## config.mk

```make
export PLATFORM = asap7
export DESIGN_NAME = cache_controller
export DESIGN_NICKNAME = d
export VERILOG_FILES = /design/src/rtl/cache_controller.sv
export SDC_FILE = /design/constraint.sdc
export NUM_CORES = 1
export LEC_CHECK = 0
export ABC_AREA = 0
export BUFFER_PORTS_ARGS = -buffer_cell BUFx4_ASAP7_75t_R
export CAP_MARGIN = 20
export CORE_MARGIN = 1.5
export CORE_UTILIZATION = 32
export CORNER = TC
export CTS_CLUSTER_DIAMETER = 10
export CTS_CLUSTER_SIZE = 30
export DETAILED_ROUTE_END_ITERATION = 7
export SYNTH_ARGS = -nofsm -noshare
export SYNTH_HDL_FRONTEND = slang
export SYNTH_SLANG_ARGS = --single-unit
```

## constraint.sdc

```tcl
# times in ps, capacitances in fF
create_clock -name clk -period 555 [get_ports clk]
set_clock_uncertainty 15 [all_clocks]
set_input_delay 0 -clock clk [delete_from_list [all_inputs] [get_ports clk]]
set_output_delay 0 -clock clk [all_outputs]
set_load 5 [all_outputs]
```

## src/rtl/cache_controller.sv

```systemverilog
// cache_controller: CPU-side FSM for a set-associative write-through cache with per-set round-robin allocation.
module cache_controller #(
  parameter int NUM_SETS       = 32,
  parameter int NUM_WAYS       = 4,
  parameter int TIMEOUT_CYCLES = 255
) (
  input  logic                        clk,
  input  logic                        reset,
  input  logic                        cpu_req,
  input  logic                        cpu_we,
  input  logic [31:0]                 cpu_addr,
  input  logic [31:0]                 cpu_wdata,
  output logic [31:0]                 cpu_rdata,
  output logic                        cpu_ready,
  output logic                        cpu_err,
  output logic                        cpu_busy,
  output logic                        cache_read,
  output logic                        cache_write,
  output logic [31:0]                 cache_addr,
  output logic [31:0]                 cache_wdata,
  input  logic [31:0]                 cache_rdata,
  input  logic                        cache_hit,
  output logic [$clog2(NUM_WAYS)-1:0] replace_way,
  output logic                        mem_req,
  output logic                        mem_we,
  output logic [31:0]                 mem_addr,
  output logic [31:0]                 mem_wdata,
  input  logic [31:0]                 mem_rdata,
  input  logic                        mem_ack
);
  localparam int IW = $clog2(NUM_SETS);
  localparam int WW = $clog2(NUM_WAYS);
  localparam logic [WW-1:0] ONE = 1;
  localparam logic [7:0] LIMIT = 8'(TIMEOUT_CYCLES);
  typedef enum logic [2:0] {IDLE, LOOKUP, MEM_RD, FILL, CWRITE, MEM_WR, RESP} state_t;
  state_t state;
  logic we_q, hit_q;
  logic [31:0] addr_q, wdata_q;
  logic [7:0] cnt, cnt_nxt;
  logic [WW-1:0] rr_ptr [NUM_SETS];
  logic [IW-1:0] idx;
  assign idx = addr_q[4+IW:5];
  assign cnt_nxt = cnt + 8'd1;
  assign replace_way = rr_ptr[idx];
  assign cache_addr = addr_q;
  assign mem_addr = addr_q;
  assign mem_wdata = wdata_q;
  assign cpu_busy = state != IDLE;
  // Outputs are registered on entry to the state that owns them, so they line up with that state's cycle.
  always_ff @(posedge clk or posedge reset) begin
    if (reset) begin
      state       <= IDLE;
      we_q        <= 1'b0;
      hit_q       <= 1'b0;
      addr_q      <= '0;
      wdata_q     <= '0;
      cnt         <= '0;
      cpu_rdata   <= '0;
      cpu_ready   <= 1'b0;
      cpu_err     <= 1'b0;
      cache_read  <= 1'b0;
      cache_write <= 1'b0;
      cache_wdata <= '0;
      mem_req     <= 1'b0;
      mem_we      <= 1'b0;
      for (int i = 0; i < NUM_SETS; i++) rr_ptr[i] <= '0;
    end else begin
      cpu_ready   <= 1'b0;
      cache_read  <= 1'b0;
      cache_write <= 1'b0;
      case (state)
        IDLE: if (cpu_req) begin
          addr_q     <= cpu_addr;
          we_q       <= cpu_we;
          wdata_q    <= cpu_wdata;
          cache_read <= 1'b1;
          state      <= LOOKUP;
        end
        LOOKUP: begin
          hit_q <= cache_hit;
          if (we_q) begin
            cache_wdata <= wdata_q;
            cache_write <= 1'b1;
            state       <= CWRITE;
          end else if (cache_hit) begin
            cpu_rdata <= cache_rdata;
            cpu_ready <= 1'b1;
            state     <= RESP;
          end else begin
            mem_req <= 1'b1;
            mem_we  <= 1'b0;
            state   <= MEM_RD;
          end
        end
        MEM_RD: begin
          cnt <= cnt_nxt;
          if (mem_ack) begin
            mem_req     <= 1'b0;
            cache_wdata <= mem_rdata;
            cache_write <= 1'b1;
            state       <= FILL;
          end else if (cnt_nxt == LIMIT) begin
            mem_req   <= 1'b0;
            cpu_err   <= 1'b1;
            cpu_ready <= 1'b1;
            state     <= RESP;
          end
        end
        FILL: begin
          rr_ptr[idx] <= rr_ptr[idx] + ONE;
          cpu_rdata   <= cache_wdata;
          cpu_ready   <= 1'b1;
          state       <= RESP;
        end
        CWRITE: begin
          if (!hit_q) rr_ptr[idx] <= rr_ptr[idx] + ONE;
          mem_req <= 1'b1;
          mem_we  <= 1'b1;
          state   <= MEM_WR;
        end
        MEM_WR: begin
          cnt <= cnt_nxt;
          if (mem_ack || cnt_nxt == LIMIT) begin
            mem_req   <= 1'b0;
            mem_we    <= 1'b0;
            cpu_err   <= !mem_ack;
            cpu_ready <= 1'b1;
            state     <= RESP;
          end
        end
        RESP: begin
          cpu_err <= 1'b0;
          cnt     <= '0;
          state   <= IDLE;
        end
        default: state <= IDLE;
      endcase
    end
  end
endmodule

```

* Word level (Yosys, flattened, before mapping) *
Cells that the tools add are included.
W data, S select, Z words.

word-level totals
  bits in registers = 211
  word-level logic and storage cells = 136
  output and inout port bits = 169
  input bits = 134

operators by class
  reduce and logical (&&, ||, !) cells = 21
  mux-type cells = 46
  equal/unequal tests = 18
  magnitude comparators = 2
  bitwise logic cells = 1
  $add $sub $neg = 2

operators by type and width
  cell                   number
  $mux W32               4
  $pmux W32 S2           2
  $pmux W64 S2           1
  $bwmux W64             1
  $mux W64               1
  $ne A2 B2 Y1 const B   10
  $mux W1                19
  $mux W3                6
  $pmux W3 S6            1
  $pmux W8 S2            1
  $bmux W2 S5            1
  $demux W2 S5           1
  $eq A3 B3 Y1 const B   3
  $reduce_and A3 Y1      3
  $reduce_bool A3 Y1     3
  $add A8 B1 Y8 const B  1
  $eq A8 B8 Y1 const B   1
  $pmux W1 S4            2
  $reduce_and A4 Y1      2
  $reduce_bool A2 Y1     4
  $eq A3 B2 Y1 const B   2
  $ge A6 B6 Y1 const B   1
  $lt A6 B1 Y1 const B   1
  $mux W2                3
  14 further kinds       16

* Logic depth before layout (Yosys ltp) *
Gate-level depths: netlist (run 1).

  depth after elaboration = 8
  depth in mapped cells = 11
  gate-level depth less buffers = 7

* Least setup slack after synthesis (run 1) *
OpenSTA, ideal clock, no wires.

  kind = reg-to-reg
  start = register addr_q[6] (netlist: cache_addr[6])
  end = register rr_ptr[49] in the netlist's numbering
  data required time = 521.1 ps
  setup slack = 162.8 ps
  data arrival time = 358.4 ps
  period minus slack after synthesis = 392.2 ps
  cell stages (with the launch flop) = 11
  setup time = 18.9 ps
  path buffers = 3
  cells stage by stage = DFFASRHQNx1 > BUFx6f > BUFx4f > INVx3 > AOI211x1 > AO21x1 > OR5x1 > OR3x2 > XOR2x2 > BUFx6f > OA21x2

on the way
  longest elaborated chain between the ends = 8
  elaborated cells between the ends (all ways) = 13
  classes of those cells = add/sub: 1; order compare: 2; mux: 8; bitwise: 1; reduce/logical: 1

ends and longest elaborated chain
  item                             RTL line  source
  from (decl)                      38        logic [31:0] addr_q, wdata_q;
  from (signal assigned)           73        addr_q <= cpu_addr;
  $not A5 Y6 (*)                   n/a
  $bmux W2 S5 (*)                  n/a
  $mux W2 (*) (2 in a row)         n/a
  named net replace_way[1]         23        output logic [$clog2(NUM_WAYS)-1:0] replace_way,
  $add A2 B1 Y2 (*)                110, 116
  $bwmux W64 (*)                   110, 116
  $mux W64                         116       if (!hit_q) rr_ptr[idx] <= rr_ptr[idx] + ONE;
  $pmux W64 S2 (*)                 71        case (state)
  to (signal, indexed assignment)  110       rr_ptr[idx] <= rr_ptr[idx] + ONE;
  to (signal, indexed assignment)  116
  to (decl)                        40        logic [WW-1:0] rr_ptr [NUM_SETS];

The timed path passes the listed nets; every way through them passes the cells marked *. The select of a mux whose other input is x is not followed.
A chain may end at the register's enable or synchronous reset.

* Worst setup path in the final report (run 1) *
  start = register addr_q[8] (netlist: cache_addr[8])
  end = output replace_way[0]

on the way
  longest elaborated chain between the ends = 4

ends and longest elaborated chain
  item                                        RTL line  source
  $not A5 Y6 (implied by the code)            44        assign replace_way = rr_ptr[idx];
  $bmux W2 S5                                 44
  $mux W2 (implied by the code) (2 in a row)  44
  to (decl)                                   23

Every way passes these cells. The select of a mux whose other input is x is not followed.

==> results of run 1 <==
==> through the flow <==
step,cell area [sq um],hold WS [ps]
2_1_floorplan,174,-4.33
6_report,251,1.96
3_3_place_gp,201,19.6
3_5_place_dp,202,19.8
4_1_cts,235,-54.1
5_1_grt,251,0.0544
==> metal layers <==
| layer | vias up | GRT usage | wire length, um |
|---|---|---|---|
| M4 | 240 | 0.0272 | 507 |
| M7 | - | 0 | 0 |
| M5 | 4 | 0.0263 | 229 |
| M3 | 961 | 0.176 | 2520 |
| M1 | 5684 | - | - |
| M6 | 0 | 0 | 0 |
| M2 | 8368 | 0.184 | 1780 |
==> cells by family after synthesis <==
kind of cell / share of synthesized area
AO/OA/AOI/OAI: 0.274
XOR/XNOR: 0.00195
buffers and inverters: 0.108
flip-flops: 0.486
other: 0.000266
AND/OR/NAND/NOR: 0.129
==> layout make-up <==
| class | instances | area [sq um] |
|---|---|---|
| clock inverters | 5 | 1.37 |
| clock buffers | 22 | 5.85 |
| inverters | 185 | 8.28 |
| well taps | 166 | 4.84 |
| multi-input cells | 675 | 66.6 |
| repair buffers | 899 | 75.1 |
| fillers | 2440 | 256 |
| tie cells | 211 | 9.23 |
| flip-flops and latches | 211 | 80.0 |
==> worst max-delay path, delay by kind of cell, from the launching register on <==
kind,cells,cell delay [ps]
simple gates,3,145
buf+inv,3,148
flops,1,90
compound gates,1,43
==> layout by cell type, fill, tap and decap left out, drive strengths merged, types with 8 or more instances in the layout <==
cell         n
OR4          9
OA21       108
AO32         8
DFFASRHQN  211
INV        187
OAI21       26
NAND2      135
OR3          8
NOR2        41
TIEHI      211
BUF        921
AO21       144
AOI21       67
OA211       72
AND3        31
==> registers in the layout, summed over array words and instances (netlist names) <==
signal and cells:
rr_ptr 64, cache_addr 32, cache_wdata 32, cpu_rdata 32, mem_wdata 32, cnt 8
state 3, cache_read 1, cache_write 1, cpu_err 1, cpu_ready 1, hit_q 1
mem_req 1, mem_we 1, we_q 1
==> worst paths after layout <==
kind	slack, ps	cells past startpoint	to	start
max	22	7	replace_way[0]	cache_addr[8]$_DFFE_PP0P_
min	2	7	cpu_rdata[17]$_DFFE_PP0P_	cache_rdata[17]
max reg2reg	80	7	rr_ptr[1]$_DFFE_PP0P_	cache_addr[8]$_DFFE_PP0P_
min reg2reg	42	1	cpu_rdata[13]$_DFFE_PP0P_	cpu_rdata[13]$_DFFE_PP0P_
max in group asynchronous	450	7	cache_wdata[25]$_DFFE_PP0P_	reset
min in group asynchronous	10	7	cache_wdata[17]$_DFFE_PP0P_	reset
==> cell usage after synthesis (2+ instances only) <==
cell,count
NOR2x1,41
DFFASRHQNx1,211
NAND2x1,135
AO32x1,8
BUFx3,5
OR4x1,9
OR5x1,2
OAI22x1,2
OR3x1,7
OR2x2,3
AOI21x1,67
AND4x1,4
BUFx6f,9
OA21x2,108
AND3x1,31
AND2x2,6
OA211x2,72
INVx2,3
OAI21x1,26
AO21x1,144
BUFx2,106
AO221x1,2
INVx1,180
AO22x1,2
==> power groups by stage <==
stage          combinational (mW)  clock (mW)  sequential, mW
4_1_cts                      1.75       0.422           0.870
5_1_grt                      1.86       0.437           0.883
6_report                     1.78       0.418           0.871
3_5_place_dp                 1.61           0           0.879
3_3_place_gp                 1.60           0           0.877
2_1_floorplan                1.28           0           0.846
==> timing repair <==
item                                   in CTS  in global routing
setup endpoints to repair                   0                  1
hold buffers                              359                222
setup buffers                               0                  0
endpoints found under the hold margin     210                 96
==> flow_summary.json, run 1 <==
{
  "post-route-period-util": 0.961,
  "utilization": 0.496,
  "power.switching_mw": 1.32,
  "areaGrowthSynthToFinish_pct": 52.8,
  "pre_cts_ws_ps": 87.3,
  "start_util": 0.324,
  "vias": 15300,
  "async_flop_share": 1.00,
  "power_frac_seq": 0.283,
  "finalCriticalPeriod_ps": 533,
  "critPathKind": "flop to output port",
  "finalHoldViolCount": 0,
  "cts.htree.levels": 1,
  "gp_congestion": 0.568,
  "fp.dieH_um": 25.7,
  "ant_nets": 0,
  "synthTopCellsByArea": "DFFASRHQNx1, AO21x1, NAND2x1",
  "crit_required_ps": 540,
  "yosys.area.top_type_share": 0.486,
  "cts_tree": "built",
  "power_mw": 3.07,
  "worstMarginPinSlew_ps": 232,
  "outcome": "complete, no violations",
  "placedCellCount": 1766,
  "numClockSinks": 211,
  "leakage_nw": 203,
  "routedWlPerCell_um": 2.12,
  "crit_arrival_ps": 518,
  "max_stage_delay_ps": 90,
  "powerDensity_nw_per_um2": 12200,
  "die-area_sq_um": 659,
  "p_sw_frac": 0.429,
  "cp_max_fo": 33,
  "fin_ws_ps": 21.7,
  "route.detailed.drc": 0,
  "grt.overflow.total": 0,
  "synth_cell_types": 34,
  "drt_iter0_drc": 285,
  "ys_ff_latch": 211,
  "clk_latency_ps": 85,
  "track_usage": 0.0847,
  "nets": 2333,
  "grt_start_max_net_pins": 73,
  "critPathMostFrequentCell": "BUFx4",
  "vias_per_cell": 6.43,
  "diodes": 0,
  "comb_power_share": 0.581,
  "critPathLaunchType": "flop",
  "tns_ps": 0,
  "internal-power_mw": 1.76,
  "fin_cells": 2374,
  "drt-pass1-iter-count": 4,
  "max-slew-margin-rel": 0.274,
  "cts_buffers": 16,
  "hpwl_um": 3220,
  "core_sq_um": 507,
  "grt_pass1_wl_um": 7290,
  "maxSlewViolCount": 0,
  "pwr-share-clk": 0.136,
  "yosysSeqAreaShare": 0.486,
  "fmax_mhz": 1880,
  "num_io_pins": 303,
  "cts_buffer_depth": 3,
  "drive_above_1_share": 0.510,
  "min_path_type": "input port to flop",
  "synth_top_area_cell": "DFFASRHQNx1",
  "grt_pass1_vias": 13300,
  "cap_violations": 0,
  "clk_pin_slew_ps": 17,
  "num_rows": 83,
  "finalSetupViolCount": 0,
  "ir_drop_uv": 4420,
  "rsz0062_at_grt": "false",
  "cp-end-kind": "output port",
  "slowest_stage": "DFFASRHQNx1",
  "drt-total-wl_um": 5030,
  "postSynthAreaPerCell_sq_um": 0.138,
  "crit_chain": "INVx2 > AND3x1 > AO32x1 > OR5x1 > OR4x1 > BUFx4 > BUFx4",
  "numPortBuffers": 302,
  "syn-instance-count": 1193,
  "yosysWarnings": 1,
  "synth_area_sq_um": 164,
  "die_x_um": 25.7,
  "cts_root_buffer": "BUFx8",
  "synth_ff_type": "DFFASRHQNx1"
}
No activity file was read; power rests on OpenSTA's default activity.
==> run 2, diff against run 1 <==
CORE_ASPECT_RATIO = 0.8   (was unset)
CORE_MARGIN = unset   (was 1.5)
==> run 2 against run 1 <==
  * Register-to-register slack worse by 3 ps
  * Via count up 0.22%
  * Worst hold slack better by 0.38 ps
  * Fmax down 0.16%
  * Core utilization down 0.14 points
  * Final cell count up 0.29%
  * Sequential share of layout area up 0.22 points
  * Count of clock-buffer cells in the layout down 4
  * Largest cell class unchanged
==> flow_summary.json, run 2 (synthesis gave the netlist of run 1 again) <==
{
  "leakage_nw": 201,
  "drt-total-wl_um": 4960,
  "areaGrowthSynthToFinish_pct": 51.7,
  "vias": 15300,
  "min_path_type": "input port to flop",
  "worstMarginPinSlew_ps": 217,
  "clk_latency_ps": 83,
  "clk_pin_slew_ps": 20,
  "cts_root_buffer": "BUFx8",
  "rsz0062_at_grt": "false",
  "critPathKind": "flop to output port",
  "fp.dieH_um": 22.3,
  "numPortBuffers": 302,
  "ir_drop_uv": 6520,
  "largest_register_ffs": 64,
  "start_util": 0.326,
  "tns_ps": 0,
  "routedWlPerCell_um": 2.08,
  "crit_required_ps": 540,
  "routed.top_layer": "M6",
  "cap_violations": 0,
  "power_mw": 3.02,
  "drive_above_1_share": 0.507,
  "outcome": "complete, no violations",
  "grt_pass1_wl_um": 7180,
  "cts_buffer_depth": 3,
  "max-slew-margin-rel": 0.322,
  "grt.overflow.total": 0,
  "cp-startpoint": "cache_addr[9]$_DFFE_PP0P_",
  "finalHoldViolCount": 0,
  "ant_nets": 0,
  "critPathLaunchType": "flop",
  "crit_arrival_ps": 519,
  "num_io_pins": 303,
  "worstReg2RegStart": "cache_addr[9]$_DFFE_PP0P_",
  "fmax_mhz": 1870,
  "die-area_sq_um": 609,
  "top_register": "rr_ptr",
  "grt_pass1_vias": 13300,
  "vias_per_cell": 6.42,
  "gp_congestion": 0.579,
  "diodes": 0,
  "rrSetupSlack_ps": 77,
  "powerDensity_nw_per_um2": 12100,
  "route.detailed.drc": 0,
  "hpwl_um": 3090,
  "final_common_cell": "BUFx2",
  "nets": 2322,
  "cts_tree": "built",
  "cts.htree.levels": 1,
  "drt_iter0_drc": 256,
  "post-route-period-util": 0.962,
  "track_usage": 0.0912,
  "numClockSinks": 211,
  "m4WireLength_um": 517,
  "grt_start_max_net_pins": 103,
  "cp_max_fo": 33,
  "drt-pass1-iter-count": 4,
  "cp-end-kind": "output port",
  "wl_m3_um": 2410,
  "core_sq_um": 505,
  "finalCriticalPeriod_ps": 534,
  "num_rows": 74,
  "worstHoldStart": "mem_rdata[3]",
  "finalSetupViolCount": 0,
  "maxSlewViolCount": 0,
  "cts_buffers": 14,
  "layout_common_cells": "BUFx2, BUFx4, DFFASRHQNx1, TIEHIx1, INVx1",
  "m2Wirelength_um": 1820,
  "die_x_um": 27.3
}
## run 2: layer usage
layer / global-route usage / vias up
M7: 0 / -
M6: 0 / 0
M5: 0.0231 / 2
M4: 0.0290 / 237
M3: 0.180 / 975
M2: 0.215 / 8416
M1: - / 5660
## run 2: stage by stage
stage	hold slack (ps)	cells	util	cell area, sq um	worst slack, ps
after floorplan	-4.33	1403	-	174	163
after global placement	19.6	1785	0.400	202	90.9
after detailed placement	19.7	1786	0.400	202	81.1
after CTS	-51.1	2174	0.464	234	10.1
after global routing	-0.897	2381	0.494	250	0.430
final	2.34	2381	0.494	250	20.9
## run 2: final timing paths
| kind | to | cells after the start |
|---|---|---|
| hold / removal | cache_wdata[3]$_DFFE_PP0P_ | 7 |
| setup reg to reg | rr_ptr[21]$_DFFE_PP0P_ | 7 |
| setup / recovery | replace_way[0] | 7 |
| min in group asynchronous | cpu_rdata[1]$_DFFE_PP0P_ | 7 |
| hold reg to reg | cpu_rdata[27]$_DFFE_PP0P_ | 1 |
| max in group asynchronous | rr_ptr[4]$_DFFE_PP0P_ | 7 |
## run 2: layout make-up
| type | count | area [sq um] |
|---|---|---|
| Tap cell | 186 | 5.42 |
| Fill cell | 2507 | 255 |
| Tie cell | 211 | 9.23 |
| Clock buffer | 18 | 4.96 |
| Multi-Input combinational cell | 675 | 66.6 |
| Sequential cell | 211 | 80.0 |
| Clock inverter | 5 | 0.481 |
| Inverter | 185 | 8.30 |
| Timing Repair Buffer | 890 | 74.5 |
## run 2: where the power goes
part	switching, mW	total, mW	internal, mW
Sequential	0.143	0.869	0.726
Combinational	0.987	1.79	0.802
Clock	0.171	0.364	0.193
## run 2: repair_timing
| action | in CTS | in global routing |
|---|---|---|
| endpoints found under the hold margin | 239 | 92 |
| hold buffers | 365 | 204 |
| setup endpoints to repair | 0 | 1 |
| setup buffers | 0 | 3 |
## run 2: worst max-delay path, stage by stage (launching register included)
cell	delay, ps
DFFASRHQNx1	95
INVx5	22
AND3x1	51
AO32x1	43
OR5x1	50
OR4x1	45
BUFx4	64
BUFx4	56
